--- config.mk ---
export PLATFORM = ihp-sg13g2
export DESIGN_NAME = mem_port_arbiter_flat
export DESIGN_NICKNAME = d
export VERILOG_FILES = /design/src/rtl/mem_port_arbiter_pkg.sv /design/src/rtl/mem_port_arbiter_if.sv /design/src/rtl/mem_port_arbiter_rr_arb2.sv /design/src/rtl/mem_port_arbiter.sv /design/src/flat_wrapper.sv
export SDC_FILE = /design/constraint.sdc
export NUM_CORES = 1
export LEC_CHECK = 0
export CAP_MARGIN = 40
export CELL_PAD_IN_SITES_DETAIL_PLACEMENT = 2
export CELL_PAD_IN_SITES_GLOBAL_PLACEMENT = 2
export CORE_MARGIN = 20
export CORE_UTILIZATION = 35
export CTS_BUF_LIST = sg13g2_buf_8
export DETAILED_ROUTE_END_ITERATION = 10
export DONT_BUFFER_PORTS = 1
export PLACE_DENSITY = 0.77
export SLEW_MARGIN = 30
export SYNTH_ARGS = -nofsm -noshare
export SYNTH_HDL_FRONTEND = slang
export SYNTH_SLANG_ARGS = --single-unit
--- constraint.sdc ---
create_clock -name clk -period 1.45 [get_ports clk]
set_clock_uncertainty 0.15 [all_clocks]
set_input_delay 0.0725 -clock clk [delete_from_list [all_inputs] [get_ports clk]]
set_output_delay 0.0725 -clock clk [all_outputs]
set_load 0.05 [all_outputs]
--- src/rtl/mem_port_arbiter_pkg.sv ---
// Shared types for the two-port memory arbiter.
// State encoding, owner indices, op and size codes.
package mem_arb_pkg;

  typedef enum logic [1:0] {
    IDLE,
    BUSY,
    RELEASE
  } state_e;

  localparam int OWN_IF = 0;
  localparam int OWN_D  = 1;

  localparam logic OP_LOAD  = 1'b0;
  localparam logic OP_STORE = 1'b1;

  localparam logic [1:0] SZ_B = 2'b00;
  localparam logic [1:0] SZ_H = 2'b01;
  localparam logic [1:0] SZ_W = 2'b10;
  localparam logic [1:0] SZ_D = 2'b11;

endpackage

--- src/rtl/mem_port_arbiter_if.sv ---
// Requester and memory-side signals of the arbiter.
// slave = arbiter view, master = surrounding logic view.
interface mem_port_arbiter_if #(
  parameter int ADDR_W = 64,
  parameter int DATA_W = 64
);

  logic              if_start;
  logic [ADDR_W-1:0] if_addr;
  logic              if_done;
  logic              d_start;
  logic [ADDR_W-1:0] d_addr;
  logic [DATA_W-1:0] d_wdata;
  logic              d_op;
  logic [1:0]        d_size;
  logic              d_done;
  logic [DATA_W-1:0] rdata;
  logic              mem_start;
  logic [ADDR_W-1:0] mem_addr;
  logic [DATA_W-1:0] mem_wdata;
  logic              mem_op;
  logic [1:0]        mem_size;
  logic              mem_done;
  logic [DATA_W-1:0] mem_rdata;
  logic [1:0]        grant;
  logic              err;

  modport slave (
    input  if_start, if_addr,
    input  d_start, d_addr, d_wdata,
    input  d_op, d_size,
    input  mem_done, mem_rdata,
    output if_done, d_done, rdata,
    output mem_start, mem_addr,
    output mem_wdata, mem_op, mem_size,
    output grant, err
  );

  modport master (
    output if_start, if_addr,
    output d_start, d_addr, d_wdata,
    output d_op, d_size,
    output mem_done, mem_rdata,
    input  if_done, d_done, rdata,
    input  mem_start, mem_addr,
    input  mem_wdata, mem_op, mem_size,
    input  grant, err
  );

endinterface

--- src/rtl/mem_port_arbiter_rr_arb2.sv ---
// Two-way round-robin picker; the pointer
// flips only when both ports contend.
module rr_arb2 (
  input  logic       clk,
  input  logic       reset,
  input  logic [1:0] req,
  input  logic       advance,
  output logic [1:0] gnt
);

  // ptr_q = 1 favours the data port
  logic ptr_q;
  logic ptr_d;

  always_comb begin
    gnt = req;
    if (&req) begin
      gnt = ptr_q ? 2'b10 : 2'b01;
    end
  end

  always_comb begin
    ptr_d = ptr_q;
    if (advance && (&req)) begin
      ptr_d = ~ptr_q;
    end
  end

  always_ff @(posedge clk) begin
    if (reset) begin
      ptr_q <= 1'b1;
    end else begin
      ptr_q <= ptr_d;
    end
  end

endmodule

--- src/rtl/mem_port_arbiter.sv ---
// Serialises fetch and data requests onto one memory port.
// MEM_ARB_TIMEOUT_EN adds a BUSY watchdog and sticky err.
module mem_port_arbiter
  import mem_arb_pkg::*;
#(
  parameter int ADDR_W         = 64,
  parameter int DATA_W         = 64,
  parameter int TIMEOUT_CYCLES = 255
) (
  input logic               clk,
  input logic               reset,
  mem_port_arbiter_if.slave bus
);

  if (TIMEOUT_CYCLES < 1) begin : g_bad_timeout
    $error("TIMEOUT_CYCLES must be >= 1");
  end

  state_e            state_q, state_d;
  logic [1:0]        grant_q, grant_d;
  logic [ADDR_W-1:0] addr_q, addr_d;
  logic [DATA_W-1:0] wdata_q, wdata_d;
  logic              op_q, op_d;
  logic [1:0]        size_q, size_d;
  logic [DATA_W-1:0] rdata_q, rdata_d;

  logic [1:0] req;
  logic [1:0] gnt;
  logic       advance;

  assign req = {bus.d_start, bus.if_start};

  rr_arb2 u_rr (
    .clk     (clk),
    .reset   (reset),
    .req     (req),
    .advance (advance),
    .gnt     (gnt)
  );

`ifdef MEM_ARB_TIMEOUT_EN
  localparam int CNT_W = $clog2(TIMEOUT_CYCLES + 1);
  localparam logic [CNT_W-1:0] CNT_LAST =
    CNT_W'(TIMEOUT_CYCLES - 1);

  logic [CNT_W-1:0] cnt_q, cnt_d;
  logic             err_q, err_d;
`endif

  always_comb begin
    state_d = state_q;
    grant_d = grant_q;
    addr_d  = addr_q;
    wdata_d = wdata_q;
    op_d    = op_q;
    size_d  = size_q;
    rdata_d = rdata_q;
    advance = 1'b0;
`ifdef MEM_ARB_TIMEOUT_EN
    cnt_d   = cnt_q;
    err_d   = err_q;
`endif
    unique case (state_q)
      IDLE: begin
        advance = 1'b1;
        if (|gnt) begin
          grant_d = gnt;
          state_d = BUSY;
`ifdef MEM_ARB_TIMEOUT_EN
          cnt_d   = '0;
`endif
          if (gnt[OWN_D]) begin
            addr_d  = bus.d_addr;
            wdata_d = bus.d_wdata;
            op_d    = bus.d_op;
            size_d  = bus.d_size;
          end else begin
            addr_d  = bus.if_addr;
            wdata_d = '0;
            op_d    = OP_LOAD;
            size_d  = SZ_W;
          end
        end
      end
      BUSY: begin
        if (bus.mem_done) begin
          state_d = RELEASE;
          if (op_q == OP_STORE) begin
            rdata_d = '0;
          end else begin
            rdata_d = bus.mem_rdata;
          end
`ifdef MEM_ARB_TIMEOUT_EN
        end else if (cnt_q == CNT_LAST) begin
          state_d = RELEASE;
          rdata_d = '0;
          err_d   = 1'b1;
        end else begin
          cnt_d = cnt_q + CNT_W'(1);
`endif
        end
      end
      RELEASE: begin
        state_d = IDLE;
        grant_d = '0;
      end
      default: state_d = IDLE;
    endcase
  end

  always_ff @(posedge clk) begin
    if (reset) begin
      state_q <= IDLE;
      grant_q <= '0;
      addr_q  <= '0;
      wdata_q <= '0;
      op_q    <= 1'b0;
      size_q  <= '0;
      rdata_q <= '0;
    end else begin
      state_q <= state_d;
      grant_q <= grant_d;
      addr_q  <= addr_d;
      wdata_q <= wdata_d;
      op_q    <= op_d;
      size_q  <= size_d;
      rdata_q <= rdata_d;
    end
  end

`ifdef MEM_ARB_TIMEOUT_EN
  always_ff @(posedge clk) begin
    if (reset) begin
      cnt_q <= '0;
      err_q <= 1'b0;
    end else begin
      cnt_q <= cnt_d;
      err_q <= err_d;
    end
  end

  assign bus.err = err_q;
`else
  assign bus.err = 1'b0;
`endif

  assign bus.mem_start = (state_q == BUSY);
  assign bus.mem_addr  = addr_q;
  assign bus.mem_wdata = wdata_q;
  assign bus.mem_op    = op_q;
  assign bus.mem_size  = size_q;
  assign bus.grant     = grant_q;
  assign bus.rdata     = rdata_q;
  assign bus.if_done   =
    (state_q == RELEASE) && grant_q[OWN_IF];
  assign bus.d_done    =
    (state_q == RELEASE) && grant_q[OWN_D];

endmodule

--- src/flat_wrapper.sv ---
// flat-port wrapper written by rule: the top's interface ports become plain ports
module mem_port_arbiter_flat import mem_arb_pkg::*;
#(
  parameter int ADDR_W         = 64,
  parameter int DATA_W         = 64,
  parameter int TIMEOUT_CYCLES = 255
)
  (clk, reset, bus_if_start, bus_if_addr, bus_d_start, bus_d_addr, bus_d_wdata, bus_d_op, bus_d_size, bus_mem_done, bus_mem_rdata, bus_if_done, bus_d_done, bus_rdata, bus_mem_start, bus_mem_addr, bus_mem_wdata, bus_mem_op, bus_mem_size, bus_grant, bus_err);
  mem_port_arbiter_if #(.ADDR_W(ADDR_W), .DATA_W(DATA_W)) bus_i ();
  input logic clk;
  input logic reset;
  input wire logic [$bits(bus_i.if_start)-1:0] bus_if_start;
  input wire logic [$bits(bus_i.if_addr)-1:0] bus_if_addr;
  input wire logic [$bits(bus_i.d_start)-1:0] bus_d_start;
  input wire logic [$bits(bus_i.d_addr)-1:0] bus_d_addr;
  input wire logic [$bits(bus_i.d_wdata)-1:0] bus_d_wdata;
  input wire logic [$bits(bus_i.d_op)-1:0] bus_d_op;
  input wire logic [$bits(bus_i.d_size)-1:0] bus_d_size;
  input wire logic [$bits(bus_i.mem_done)-1:0] bus_mem_done;
  input wire logic [$bits(bus_i.mem_rdata)-1:0] bus_mem_rdata;
  output wire logic [$bits(bus_i.if_done)-1:0] bus_if_done;
  output wire logic [$bits(bus_i.d_done)-1:0] bus_d_done;
  output wire logic [$bits(bus_i.rdata)-1:0] bus_rdata;
  output wire logic [$bits(bus_i.mem_start)-1:0] bus_mem_start;
  output wire logic [$bits(bus_i.mem_addr)-1:0] bus_mem_addr;
  output wire logic [$bits(bus_i.mem_wdata)-1:0] bus_mem_wdata;
  output wire logic [$bits(bus_i.mem_op)-1:0] bus_mem_op;
  output wire logic [$bits(bus_i.mem_size)-1:0] bus_mem_size;
  output wire logic [$bits(bus_i.grant)-1:0] bus_grant;
  output wire logic [$bits(bus_i.err)-1:0] bus_err;
  assign bus_i.if_start = bus_if_start;
  assign bus_i.if_addr = bus_if_addr;
  assign bus_i.d_start = bus_d_start;
  assign bus_i.d_addr = bus_d_addr;
  assign bus_i.d_wdata = bus_d_wdata;
  assign bus_i.d_op = bus_d_op;
  assign bus_i.d_size = bus_d_size;
  assign bus_i.mem_done = bus_mem_done;
  assign bus_i.mem_rdata = bus_mem_rdata;
  assign bus_if_done = bus_i.if_done;
  assign bus_d_done = bus_i.d_done;
  assign bus_rdata = bus_i.rdata;
  assign bus_mem_start = bus_i.mem_start;
  assign bus_mem_addr = bus_i.mem_addr;
  assign bus_mem_wdata = bus_i.mem_wdata;
  assign bus_mem_op = bus_i.mem_op;
  assign bus_mem_size = bus_i.mem_size;
  assign bus_grant = bus_i.grant;
  assign bus_err = bus_i.err;
  mem_port_arbiter #(.ADDR_W(ADDR_W), .DATA_W(DATA_W), .TIMEOUT_CYCLES(TIMEOUT_CYCLES)) u_core (.clk(clk), .reset(reset), .bus(bus_i));
endmodule
### Word level (Yosys, flattened, before mapping)

Cells that the tools add are included.

| word-level totals | value |
|---|---|
| register bits after elaboration | 200 |
| bits in latches | 0 |
| memory bits (writable) | 0 |
| memory bits (read-only) | 0 |
| input port bits | 264 |
| output and inout bits | 201 |
| logic and storage cells | 37 |
| memories | 0 |

| cells by class | value |
|---|---|
| $add $sub $neg | 0 |
| $mul | 0 |
| divide/modulo/power cells | 0 |
| $lt $le $gt $ge | 0 |
| eq/ne operators | 4 |
| shift-type cells | 0 |
| muxes and demuxes | 13 |
| bitwise operators | 1 |
| reductions and logical operators | 11 |

Operators by type and width:

| kind | number |
|---|---|
| 64-bit two-way mux | 3 |
| 2-bit two-way mux | 6 |
| 2-bit AND reduction | 5 |
| 2-bit case mux with 2 select lines | 2 |
| 1-bit logical AND | 3 |
| 2-bit by 1-bit == test with 1-bit output (second input constant) | 1 |
| 2-bit == test (second input constant) | 1 |
| 2-bit logical NOT | 1 |
| 1-bit two-way mux | 2 |
| 2-bit by 1-bit inequality test with 1-bit output (second input constant) | 1 |
| 2-bit inequality test (second input constant) | 1 |
| 2-bit nonzero test | 1 |
| 2-bit OR reduction | 1 |
| 1-bit inverter | 1 |

### Logic depth before layout (Yosys ltp)

Gate-level depths: netlist of the first run.

| depth | value |
|---|---|
| depth after elaboration | 5 |
| depth in mapped cells | 8 |

### By module

A second synthesis of the first run with hierarchy kept.

| unflattened totals | value |
|---|---|
| cell total of the unflattened synthesis | 997 |
| area, all modules | 18316.3 µm² |

Modules (own cells, without submodules):

| module | instances | cells an instance | area each (µm²) | seq. area each (µm²) |
|---|---|---|---|---|
| mem_port_arbiter | 1 | 987 | 18182.1 | 9748.8 |
| rr_arb2 | 1 | 10 | 134.3 | 49.0 |

### Worst setup path before layout of the first run

No wires, ideal clock.

| timing | value |
|---|---|
| kind | register to register |
| from | reg u_core.state_q[1] |
| to | reg u_core.rdata_q[10], in the netlist u_core.bus.rdata[10] |
| arrival | 0.974 ns |
| data required time | 1.182 ns |
| setup slack | 0.208 ns |
| stages on the path, launching flop included | 9 |
| path buffers | 3 |
| clock period less this slack | 1.242 ns |
| cells stage by stage | dfrbpq_1 buf_8 nand2b_1 inv_1 a21oi_1 buf_4 buf_4 a22oi_1 inv_1 |

| between the ends | value |
|---|---|
| longest elaborated chain between the ends | 2 |

RTL lines:

| item | line | source |
|---|---|---|
| from (decl) | mem_port_arbiter.sv:19 | `state_e state_q, state_d;` |
| from (signal assigned) | mem_port_arbiter.sv:121 | `state_q <= state_d;` |
| 2-bit by 1-bit == test with 1-bit output | n/a |  |
| net bus_mem_start | flat_wrapper.sv:24 | `output wire logic [$bits(bus_i.mem_start)-1:0] bus_mem_start;` |
| 2-bit AND reduction (no source line) | n/a |  |
| to (signal assigned) | mem_port_arbiter.sv:127 | `rdata_q <= rdata_d;` |
| to (decl) | mem_port_arbiter.sv:25 | `logic [DATA_W-1:0] rdata_q, rdata_d;` |

The timed path passes the listed nets, and every way through them passes these cells.
A chain may end at the register's enable or synchronous reset.

### Worst setup path in the final report of the first run

| timing | value |
|---|---|
| from | reg u_core.u_rr.ptr_q |
| to | reg u_core.addr_q[21], in the netlist u_core.bus.mem_addr[21] |

| between the ends | value |
|---|---|
| longest elaborated chain between the ends | 4 |
| elaborated cells on any way between the ends | 5 |

RTL lines:

| item | line | source |
|---|---|---|
| from (decl) | mem_port_arbiter_rr_arb2.sv:12 | `logic ptr_q;` |
| from (signal assigned) | mem_port_arbiter_rr_arb2.sv:33 | `ptr_q <= ptr_d;` |
| 2-bit two-way mux * | mem_port_arbiter_rr_arb2.sv:18 | `gnt = ptr_q ? 2'b10 : 2'b01;` |
| 2-bit two-way mux * | mem_port_arbiter_rr_arb2.sv:17 | `if (&req) begin` |
| 2-bit OR reduction | mem_port_arbiter.sv:66 | `if (\|gnt) begin` |
| 2-bit AND reduction (no source line) | n/a |  |
| to (signal assigned) | mem_port_arbiter.sv:123 | `addr_q <= addr_d;` |
| to (decl) | mem_port_arbiter.sv:21 | `logic [ADDR_W-1:0] addr_q, addr_d;` |

Every way passes the cells marked *; elsewhere a longest branch is shown, timed or not.

==> impl_summary.log, run 1 <==
INFO  metric finalHoldWorstSlack = 0.0491 ns
INFO  metric max_cap_viol_count = 0
INFO  metric synthesis.instances = 825
INFO  metric cts_buffer_depth = 3
INFO  metric final_layout_size_suffix_gt1_frac = 0.0764
INFO  metric cellPowerDensity = roughly 640 nW/um^2
INFO  metric rel_slew_slack = 0.877
INFO  metric place.gp.congestion = 0.616
INFO  metric grt_use_total = 0.121
INFO  metric drt-vias-per-instance = approximately 6.2
INFO  metric routed_wirelength = 64,400 microns
INFO  metric violations = max-fanout violations
INFO  metric ir_drop = 0.00915 V
INFO  metric tritoncts = built
INFO  metric final_area = roughly 23,000 sq um
INFO  metric first_pass_grt_wire_length = 82,000 microns
INFO  metric setup_total_negative_slack = 0 ns
INFO  metric cts.sinks = 200
INFO  metric start_util = 0.356
INFO  metric setup.worst_path.end_class = register
INFO  metric detailed_place.area = about 17,000 sq um
INFO  metric count_of_buffers_from_port_buffering = 0
INFO  metric grt_antenna_before_repair = 0
INFO  metric wl_per_cell = 46.0 microns
INFO  metric design.die.area = 63,000 sq um
INFO  metric hold_path.class = in -> reg
INFO  metric starting_drc_count_in_detailed_routing = 682
INFO  metric result_of_the_run = finished with violations
INFO  metric antenna_left = 0
INFO  metric drv_fanout = 1
INFO  metric fmax = 0.702 GHz
INFO  metric crit_required = roughly 1.5 ns
INFO  metric fin_total_pwr = ~15 mW
INFO  metric final.min_clock_period = 1.42 ns
INFO  metric floorplan.rows = 55
INFO  metric grt_pass1_vias = 8,782
INFO  metric setup.worst_path.class = reg -> reg
INFO  metric routed-via-count = 8,717
INFO  metric cts_buffers = a little under 50
INFO  metric synth.area.mux_share = 0
INFO  metric xor_xnor_share_of_the_synthesized_area = 0.000932
INFO  metric crit_fanout = 8
INFO  metric synthesis.area_per_instance = 18.9 sq um
INFO  metric cellLeakagePower = between 1000 and 1500 nW
INFO  metric final-max-slew-violation-count = 0
INFO  metric floorplan.tapcells = 0
INFO  metric worst_pin_slew = 0.308 ns
INFO  metric grt_start_max_net_pins = 17
INFO  metric dieHeight = 251 microns
INFO  metric num-nets-final = 1,659
INFO  metric io_pins = 465
INFO  metric layout.cells.most_common = sg13g2_dlygate4sd3_1
INFO  metric router_iterations_before_antenna_repair = 4
INFO  metric timing.final.setup_violations = 0
INFO  metric finalHoldViolCount = 0
INFO  metric most-common-layout-cells = sg13g2_dlygate4sd3_1, sg13g2_tiehi, sg13g2_dfrbpq_1, sg13g2_inv_1, sg13g2_a22oi_1
INFO  metric drc = 0
INFO  metric finish.utilization = 0.518
INFO  metric clk_pin_slew = 0.03 ns
INFO  metric cp.arrival = 1.44 ns
INFO  metric ys_seq_elements = 200
INFO  metric combinational_family_with_the_most_area_after_synthesis = compound AO/OA/AOI/OAI gates
INFO  metric synth-compound-area-share = 0.207
INFO  metric fin_crit_sh = 0.982
INFO  metric chipWidth = between 200 and 300 microns
INFO  metric floorplan.core_area = ~44,000 sq um
INFO  metric root_buffer = sg13g2_buf_8
INFO  metric cts-htree-levels = 5
INFO  metric critical_path.startpoint_type = register
INFO  metric synth.distinct_cells = 26
INFO  metric detailedPlacementHpwl = 38,000 microns
INFO  metric syn_std_cell_area = 15,600 sq um
INFO  metric clk-insertion-delay-late = 0.31 ns
INFO  metric synthSimpleGateAreaFrac = 0.0441
INFO  metric synth-warning-count = 1
INFO  metric seq_area_frac_synth = 0.629
INFO  metric globalRoute.totalOverflow = 0
INFO  metric insertedDiodeCount = 0
INFO  metric area_growth = 45.7%
## cells by family after synthesis
group / count (synthesis)
DFF: 200
and+or+nand+nor: 89
buffers and inverters: 204
other: 2
AOI/OAI and AO/OA: 329
xor gates and xnor gates: 1
## report_power, final
| group | switching [mW] | internal, mW |
|---|---|---|
| Combinational | 0.798 | 0.702 |
| Sequential | 0.924 | 7.98 |
| Clock | 1.70 | 2.50 |
## worst max-delay path: stages, from the launching register on
cell and delay (ns):
sg13g2_dfrbpq_1 0.20, sg13g2_nand2b_1 0.14, sg13g2_nand2_1 0.13, sg13g2_buf_2 0.18
sg13g2_buf_1 0.23, sg13g2_nand2_1 0.12, sg13g2_a21oi_1 0.13
## registers in the layout, indices dropped and copies added (netlist names)
register and flops:
u_core.bus.mem_addr 64, u_core.bus.mem_wdata 64, u_core.bus.rdata 64, u_core.bus.grant 2, u_core.bus.mem_size 2, u_core.state_q 2, u_core.bus.mem_op 1, u_core.u_rr.ptr_q 1
## Yosys cell counts
| cell type | number | area share |
|---|---|---|
| sg13g2_and4_1 | 1 | 0.00093 |
| sg13g2_a22oi_1 | 131 | 0.091 |
| sg13g2_buf_4 | 18 | 0.017 |
| sg13g2_nor4_1 | 1 | 0.00070 |
| sg13g2_nand2_1 | 67 | 0.031 |
| sg13g2_buf_8 | 15 | 0.023 |
| sg13g2_xor2_1 | 1 | 0.00093 |
| sg13g2_buf_2 | 16 | 0.0093 |
| sg13g2_inv_1 | 133 | 0.046 |
| sg13g2_nor3_1 | 2 | 0.0012 |
| sg13g2_a221oi_1 | 1 | 0.00093 |
| sg13g2_nand3_1 | 1 | 0.00058 |
| sg13g2_a21oi_2 | 1 | 0.00093 |
| sg13g2_buf_1 | 17 | 0.0079 |
| sg13g2_tielo | 1 | 0.00047 |
| sg13g2_dfrbpq_1 | 200 | 0.63 |
| sg13g2_and2_1 | 4 | 0.0023 |
| sg13g2_tiehi | 1 | 0.00047 |
| sg13g2_nand2b_1 | 6 | 0.0035 |
| sg13g2_a21oi_1 | 131 | 0.076 |
| sg13g2_o21ai_1 | 65 | 0.038 |
| sg13g2_nor2_1 | 4 | 0.0019 |
| sg13g2_nor2_2 | 1 | 0.00070 |
| sg13g2_or2_1 | 1 | 0.00058 |
| sg13g2_buf_16 | 5 | 0.015 |
| sg13g2_nor2b_1 | 1 | 0.00058 |
## layout make-up
type / count / area, sq um
Fill cell: 2585 / 21100
Sequential cell: 200 / 9800
Timing Repair Buffer: 391 / 5570
Multi-Input combinational cell: 419 / 3960
Tie cell: 201 / 1460
Clock buffer: 49 / 1160
Inverter: 133 / 724
Clock inverter: 8 / 43.5
## routing by layer
metal | wire length [microns] | global-route usage | up-vias
Metal1 | - | - | 3909
Metal3 | 27200 | 0.181 | 294
Metal4 | 2490 | 0.00355 | 0
Metal5 | 0 | 0 | -
Metal2 | 34700 | 0.313 | 4514
## metrics by stage
step | setup slack, ns | cells
after global routing | -0.0277 | 1401
after floorplan | 0.208 | 1024
after CTS | 0.00119 | 1357
after global placement | 0.0410 | 1069
after detailed placement | -0.0207 | 1073
final | 0.0263 | 1401
## final timing paths
path / from / to / slack [ns] / depth (start not counted)
setup / recovery: u_core.u_rr.ptr_q / u_core.bus.mem_addr[21] / 0.03 / 6
hold reg to reg: u_core.state_q[0] / u_core.state_q[1] / 0.19 / 2
hold / removal: reset / u_core.bus.grant[0] / 0.05 / 2
setup reg to reg: u_core.u_rr.ptr_q / u_core.bus.mem_addr[21] / 0.03 / 6
## repair_timing
action / 4_1_cts / 5_1_grt
endpoints found under the hold margin: 200 / 40
pin swaps: 0 / 2
setup endpoints to repair: 7 / 118
setup buffers: 0 / 5
hold buffers: 227 / 39
gates resized for setup: 1 / 21
Note: power is estimated with default switching activity, not from simulation.
==> run 2, diff against run 1 <==
Settings changed: CORE_MARGIN 20 to 35.
==> run 2 against run 1 <==
The flow still finishes with violations (max-fanout violations). Setup slack improved by 0.0045 ns. Global-route usage down 1.4 points. Maximum frequency is 0.32% higher. Register-to-register slack barely moved. Non-clock buffer count down 9. Clock-buffer cell count stayed put. Sequential share of layout area up 0.47 points. Critical path type unchanged.
==> impl_summary.log, run 2 (same netlist as run 1, synthesis figures left out) <==
INFO  metric design.die.area = 79,000 sq um (+25%)
INFO  metric p_seq_frac = 0.611 (about the same)
INFO  metric timing.final.setup_violations = 0 (unchanged)
INFO  metric fmax = 0.705 GHz (+0.32%)
INFO  metric top_usage_layer = Metal2
INFO  metric layout.cells.most_common = sg13g2_dlygate4sd3_1
INFO  metric setup.worst_path.class = reg -> reg
INFO  metric cell_family_with_the_largest_share_of_critical_path_delay = buffers and inverters
INFO  metric cts_buffer_depth = 3 (unchanged)
INFO  metric rel_slew_slack = 0.863 (-0.0145)
INFO  metric most-common-layout-cells = sg13g2_dlygate4sd3_1, sg13g2_dfrbpq_1, sg13g2_tiehi, sg13g2_inv_1, sg13g2_a22oi_1
INFO  metric drt-vias-per-instance = 6.30 (+1.2%)
INFO  metric multi_input_combinational_cell_area = 3950 sq um (-0.14%)
INFO  metric floorplan.rows = 55 (unchanged)
INFO  metric grt_start_max_net_pins = 17 (unchanged)
INFO  metric final_area = 22,500 sq um (-1.1%)
INFO  metric cellLeakagePower = 1490 nW (about the same)
INFO  metric chipWidth = 281 microns (+12%)
INFO  metric cp.arrival = 1.44 ns (about the same)
INFO  metric critical_path.startpoint_type = register
INFO  metric grt_antenna_before_repair = 2 (+2)
INFO  metric path_buf_inv = 3 (+1)
INFO  metric cts-htree-levels = 5 (unchanged)
INFO  metric floorplan.tapcells = 0 (unchanged)
INFO  metric place.gp.congestion = 0.617 (+0.19%)
INFO  metric start_util = 0.356 (unchanged)
INFO  metric power_switching = 3.47 mW (+1.5%)
INFO  metric dp_cells = 1,070 (-0.28%)
INFO  metric worst_path_largest_cell_delay = 0.19 ns (-0.04 ns)
INFO  metric fin_total_pwr = 14.6 mW (about the same)
INFO  metric clk-insertion-delay-late = 0.31 ns (about the same)
INFO  metric critPathSlowestCell = sg13g2_dfrbpq_1
INFO  metric worst_pin_slew = 0.345 ns (+0.0365 ns)
INFO  metric area_growth = 44.1%
INFO  metric cells_traversed_along_the_worst_timing_path = nor2_2 -> buf_1 -> nand2_1 -> buf_4 -> buf_1 -> a21oi_1 -> a21oi_1
INFO  metric violations = max-fanout violations
INFO  metric fin_crit_sh = 0.979 (-0.00312)
INFO  metric final_layout_size_suffix_gt1_frac = 0.0654 (-0.0110)
INFO  metric final-max-slew-violation-count = 0 (unchanged)
INFO  metric clk_pin_slew = 0.03 ns (about the same)
INFO  metric cts.sinks = 200 (unchanged)
INFO  metric seqCellArea = 9800 sq um (about the same)
INFO  metric routed-via-count = 8,774 (+0.65%)
INFO  metric share_clk_of_total_power = 0.290 (+0.002)
INFO  metric cts_buffers = 49 (unchanged)
INFO  metric final.min_clock_period = 1.42 ns (-0.00452 ns)
INFO  metric result_of_the_run = finished with violations
INFO  metric grt_use_total = 0.107 (-0.0142)
INFO  metric nFillCells = 2,643 (+2.2%)
INFO  metric count_of_buffers_from_port_buffering = 0 (unchanged)
INFO  metric grt_pass1_vias = 8,698 (-0.96%)
INFO  metric dieHeight = 281 microns (+12%)
INFO  metric router_iterations_before_antenna_repair = 4 (unchanged)
INFO  metric cellPowerDensity = 650 nW/um^2 (+1.1%)
INFO  metric root_buffer = sg13g2_buf_8
INFO  metric first_pass_grt_wire_length = 90,500 microns (+10%)
INFO  metric antenna_left = 0 (unchanged)
INFO  metric routed_wirelength = 71,700 microns (+11%)
INFO  metric crit_fanout = 8 (unchanged)
INFO  metric drv_fanout = 1 (unchanged)
INFO  metric io_pins = 465 (unchanged)
INFO  metric tritoncts = built
INFO  metric ir_drop = 0.0103 V (+13%)
INFO  metric wl_per_cell = 51.5 microns (+12%)
INFO  metric crit_required = 1.47 ns (about the same)
INFO  metric sw_frac_of_total = 0.238 (+0.00350)
INFO  metric starting_drc_count_in_detailed_routing = 679 (-0.44%)
INFO  metric grt_util_metal3 = 0.157 (-0.0245)
INFO  metric metal4_usage = 0.00769 (+0.00414)
INFO  metric hold_path.class = in -> reg
INFO  metric detailedPlacementHpwl = 44,600 microns (+18%)
INFO  metric detailed_place.area = 16,900 sq um (-1.0%)
INFO  metric combinational_share_of_power = 0.099 (-0.004)
INFO  metric max_cap_viol_count = 0 (unchanged)
INFO  metric finalHoldWorstSlack = 0.0116 ns (-0.0375 ns)
INFO  metric num-nets-final = 1,650 (-0.54%)
INFO  metric floorplan.core_area = 43,800 sq um (unchanged)
INFO  metric p_int = 11.1 mW (-0.45%)
INFO  metric setup_total_negative_slack = 0 ns (unchanged)
INFO  metric finalHoldViolCount = 0 (unchanged)
INFO  metric count_of_non_filler_cells_in_the_finished_layout = 1,393 (-0.57%)
INFO  metric setup.worst_path.end_class = register
INFO  metric globalRoute.totalOverflow = 0 (unchanged)
INFO  metric drc = 0 (unchanged)
INFO  metric use_metal2 = 0.275 (-0.0379)
## run 2: cell type report
class                      count  share of cell area
antenna                        1            0.000242
tie                          201              0.0650
multi-input combinational    419               0.176
clock buffer                  49              0.0515
clock inverter                 8             0.00194
inverter                     133              0.0322
timing repair buffer         382               0.237
sequential                   200               0.436
## run 2: final timing paths
check / endpoint / slack, ns / depth (start not counted) / from
hold reg to reg: u_core.bus.mem_size[1] / 0.19 / 2 / u_core.bus.mem_size[1]
hold / removal: u_core.bus.mem_wdata[37] / 0.01 / 4 / bus_d_start
setup / recovery: u_core.bus.mem_addr[62] / 0.03 / 7 / u_core.state_q[1]
setup reg to reg: u_core.bus.mem_addr[62] / 0.03 / 7 / u_core.state_q[1]
## run 2: worst reg2reg max path, stage delays in order (launching register included)
cell,delay (ns)
sg13g2_dfrbpq_1,0.19
sg13g2_nor2_2,0.11
sg13g2_buf_1,0.13
sg13g2_nand2_1,0.12
sg13g2_buf_4,0.14
sg13g2_buf_1,0.17
sg13g2_a21oi_1,0.15
sg13g2_a21oi_1,0.14
## run 2: layer usage
layer | wire, microns | part of all wire
Metal2 | 39200 | 0.55
Metal3 | 28700 | 0.40
Metal4 | 3740 | 0.052
Metal5 | 40 | 0.00056
## run 2: power groups by stage
stage	registers, mW	clock network [mW]	logic [mW]
floorplan	8.80	0	0.658
global placement	8.96	0	0.758
detailed placement	8.96	0	0.795
CTS	8.90	4.19	1.20
global route	8.95	4.50	1.55
finish	8.92	4.24	1.45
## run 2: per-stage QoR
| stage | worst slack, ns | util |
|---|---|---|
| 2_1_floorplan | 0.208 | - |
| 3_3_place_gp | 0.105 | 0.386 |
| 3_5_place_dp | 0.0467 | 0.386 |
| 4_1_cts | 0.00715 | 0.497 |
| 5_1_grt | -0.0576 | 0.513 |
| 6_report | 0.0308 | 0.513 |
## run 2: what timing repair did
action                                 in CTS  in global routing
setup endpoints to repair                   0                110
hold buffers                              226                 38
endpoints found under the hold margin     200                 38
setup buffers                               0                  1
gates resized for setup                     0                 17
==> run 3, diff against run 2 <==
Settings changed: PLACE_DENSITY 0.77 to not set, PLACE_DENSITY_LB_ADDON set to 0.1.
Clock period 1.45 ns to 1.23 ns, I/O delays scaled along.
==> run 3 against run 2 <==
The run ends with negative hold slack, max-fanout violations unresolved. Die area unchanged. Sequential cell count unchanged. Non-clock buffer count rose by 133. Critical path type unchanged. Largest cell class unchanged.
==> impl_summary.log, run 3 (same netlist as run 1, synthesis figures left out) <==
INFO  metric fin_crit_sh = 0.984 (+0.00526)
INFO  metric final_layout_size_suffix_gt1_frac = 0.106 (+0.0402)
INFO  metric wl_per_cell = 47.6 microns (-7.6%)
INFO  metric drv_fanout = 1 (unchanged)
INFO  metric worst_pin_slew = 0.313 ns (-0.0314 ns)
INFO  metric crit_fanout = 8 (unchanged)
INFO  metric critPathSlowestCell = sg13g2_dfrbpq_1
INFO  metric cts_buffers = 49 (unchanged)
INFO  metric fin_total_pwr = 17.5 mW (+20%)
INFO  metric most-common-layout-cells = sg13g2_dlygate4sd3_1, sg13g2_tiehi, sg13g2_dfrbpq_1, sg13g2_buf_1, sg13g2_inv_1
INFO  metric p_seq_frac = 0.565 (-0.046)
INFO  metric worst_hold_path.num_cells = 1 (-3)
INFO  metric worst_path_largest_cell_delay = 0.18 ns (about the same)
INFO  metric grt_use_total = 0.110 (+0.00331)
INFO  metric crit_path_start = u_core.u_rr.ptr_q
INFO  metric max_cap_viol_count = 0 (unchanged)
INFO  metric io_pins = 465 (unchanged)
INFO  metric floorplan.rows = 55 (unchanged)
INFO  metric area_growth = 54.6%
INFO  metric setup.worst_path.class = reg -> reg
INFO  metric design.die.area = 79,000 sq um (unchanged)
INFO  metric r2r.worst_path.cells = 6 (-1)
INFO  metric final.min_clock_period = 1.21 ns (-0.209 ns)
INFO  metric top_signal_layer_used = Metal4
INFO  metric final_area = 24,100 sq um (+7.3%)
INFO  metric finalHoldViolCount = 61 (+61)
INFO  metric nFillCells = 2,583 (-2.3%)
INFO  metric metal4RoutedLength = 2650 microns (-29%)
INFO  metric timing.final.setup_violations = 0 (unchanged)
INFO  metric insertedDiodeCount = 0 (-1)
INFO  metric seqCellArea = 9800 sq um (about the same)
INFO  metric crit_required = 1.26 ns (-0.21 ns)
INFO  metric finish.utilization = 0.550 (+0.0374)
INFO  metric count_of_buffers_from_port_buffering = 0 (unchanged)
INFO  metric clk_pin_slew = 0.03 ns (about the same)
INFO  metric num-nets-final = 1,783 (+8.1%)
INFO  metric grt_pass1_vias = 9,541 (+9.7%)
INFO  metric hold_path.class = in -> reg
INFO  metric p_int = 13.4 mW (+20%)
INFO  metric floorplan.core_area = 43,800 sq um (unchanged)
INFO  metric combinational_share_of_power = 0.152 (+0.053)
INFO  metric drt-vias-per-instance = 5.97 (-5.3%)
INFO  metric share_clk_of_total_power = 0.284 (-0.006)
INFO  metric routed-via-count = 9,100 (+3.7%)
INFO  metric critical_path.startpoint_type = register
INFO  metric rel_slew_slack = 0.875 (+0.0125)
INFO  metric root_buffer = sg13g2_buf_8
INFO  metric finalHoldWorstSlack = -0.347 ns (-0.359 ns)
INFO  metric dieHeight = 281 microns (unchanged)
INFO  metric timing.rr.start = u_core.u_rr.ptr_q
INFO  metric unrepaired_setup_endpoints_after_global_routing = yes
INFO  metric multi_input_combinational_cell_area = 4050 sq um (+2.4%)
INFO  metric grt_antenna_before_repair = 0 (-2)
INFO  metric globalRoute.totalOverflow = 0 (unchanged)
INFO  metric cellPowerDensity = 726 nW/um^2 (+12%)
INFO  metric cts_buffer_depth = 3 (unchanged)
INFO  metric tritoncts = built
INFO  metric fmax = 0.826 GHz (+17%)
INFO  metric chipWidth = 281 microns (unchanged)
INFO  metric hold_start = reset
INFO  metric detailedPlacementHpwl = 46,200 microns (+3.5%)
INFO  metric cells_traversed_along_the_worst_timing_path = nand2b_2 -> nand2_1 -> buf_8 -> buf_1 -> nand2_1 -> a21oi_2
INFO  metric sw_frac_of_total = 0.235 (-0.00270)
INFO  metric detailed_place.area = 18,100 sq um (+7.2%)
INFO  metric route.metal3.wl = 30,300 microns (+5.5%)
INFO  metric power_switching = 4.11 mW (+18%)
INFO  metric result_of_the_run = finished with violations
INFO  metric cellLeakagePower = 1410 nW (-5.0%)
INFO  metric grt_start_max_net_pins = 17 (unchanged)
INFO  metric clk-insertion-delay-late = 0.31 ns (about the same)
INFO  metric setup_total_negative_slack = 0 ns (unchanged)
INFO  metric routed_wirelength = 72,600 microns (+1.2%)
INFO  metric floorplan.tapcells = 0 (unchanged)
INFO  metric final-max-slew-violation-count = 0 (unchanged)
INFO  metric wl_metal2 = 39,600 microns (+1.0%)
INFO  metric setup.worst_path.end_class = register
INFO  metric cp.arrival = 1.24 ns (-0.20 ns)
INFO  metric place.gp.congestion = 0.620 (+0.52%)
INFO  metric cts-htree-levels = 5 (unchanged)
INFO  metric cts.sinks = 200 (unchanged)
INFO  metric layout.cells.most_common = sg13g2_dlygate4sd3_1
INFO  metric violations = negative hold slack, max-fanout violations
INFO  metric router_iterations_before_antenna_repair = 4 (unchanged)
INFO  metric ir_drop = 0.0102 V (-1.2%)
INFO  metric cp_common_cell = sg13g2_nand2_1
INFO  metric first_pass_grt_wire_length = 93,800 microns (+3.6%)
INFO  metric drc = 0 (unchanged)
INFO  metric starting_drc_count_in_detailed_routing = 588 (-13%)
INFO  metric antenna_left = 0 (unchanged)
INFO  metric start_util = 0.356 (unchanged)
[run 3: cell types whose count changed in the layout (fill, tap and decap cells not counted), sizes merged]
cell         delta
dlygate4sd2     -1
antennanp       -1
buf           +133
dlygate4sd3     +1
[run 3: per-stage QoR]
step	setup slack (ns)	cells
global placement	-0.0275	1198
finish	0.0197	1525
floorplan	0.0774	1024
detailed placement	-0.0369	1198
global route	-0.0569	1525
CTS	0.00301	1507
[run 3: per-layer routing]
| metal | up-vias | global-route usage |
|---|---|---|
| Metal1 | 4163 | - |
| Metal2 | 4713 | 0.279 |
| Metal3 | 224 | 0.168 |
| Metal4 | 0 | 0.00451 |
| Metal5 | - | 0 |
[run 3: path summary, 6_finish.rpt]
kind         slack [ns]                  endpoint
min               -0.35       u_core.bus.grant[0]
max                0.02   u_core.bus.mem_addr[25]
max reg2reg        0.02   u_core.bus.mem_addr[25]
min reg2reg        0.15  u_core.bus.mem_wdata[35]
[run 3: repair_timing]
action	CTS	global route
endpoints found under the setup margin	49	154
pin swaps	2	12
setup buffers	0	6
endpoints found under the hold margin	200	62
resized for setup	13	70
hold buffers	252	12
gates cloned	0	0
[run 3: cell type report]
class / instances / area share
clock buffer: 49 / 0.0480
multi-input combinational: 419 / 0.168
clock inverter: 8 / 0.00181
timing repair buffer: 515 / 0.285
sequential: 200 / 0.407
inverter: 133 / 0.0301
tie: 201 / 0.0605
[run 3: critical path: cells and delay by family, from the launching register on]
| kind | cells | cell delay (ns) |
|---|---|---|
| simple gates | 3 | 0.37 |
| compound gates | 1 | 0.10 |
| buf+inv | 2 | 0.28 |
| flops | 1 | 0.18 |
[run 3: power groups by stage]
stage	clock [mW]	combinational, mW	sequential [mW]
detailed placement	0	1.81	9.93
global placement	0	1.78	9.92
CTS	4.96	2.36	9.84
global route	5.30	2.81	9.91
floorplan	0	0.777	10.4
finish	4.96	2.65	9.88
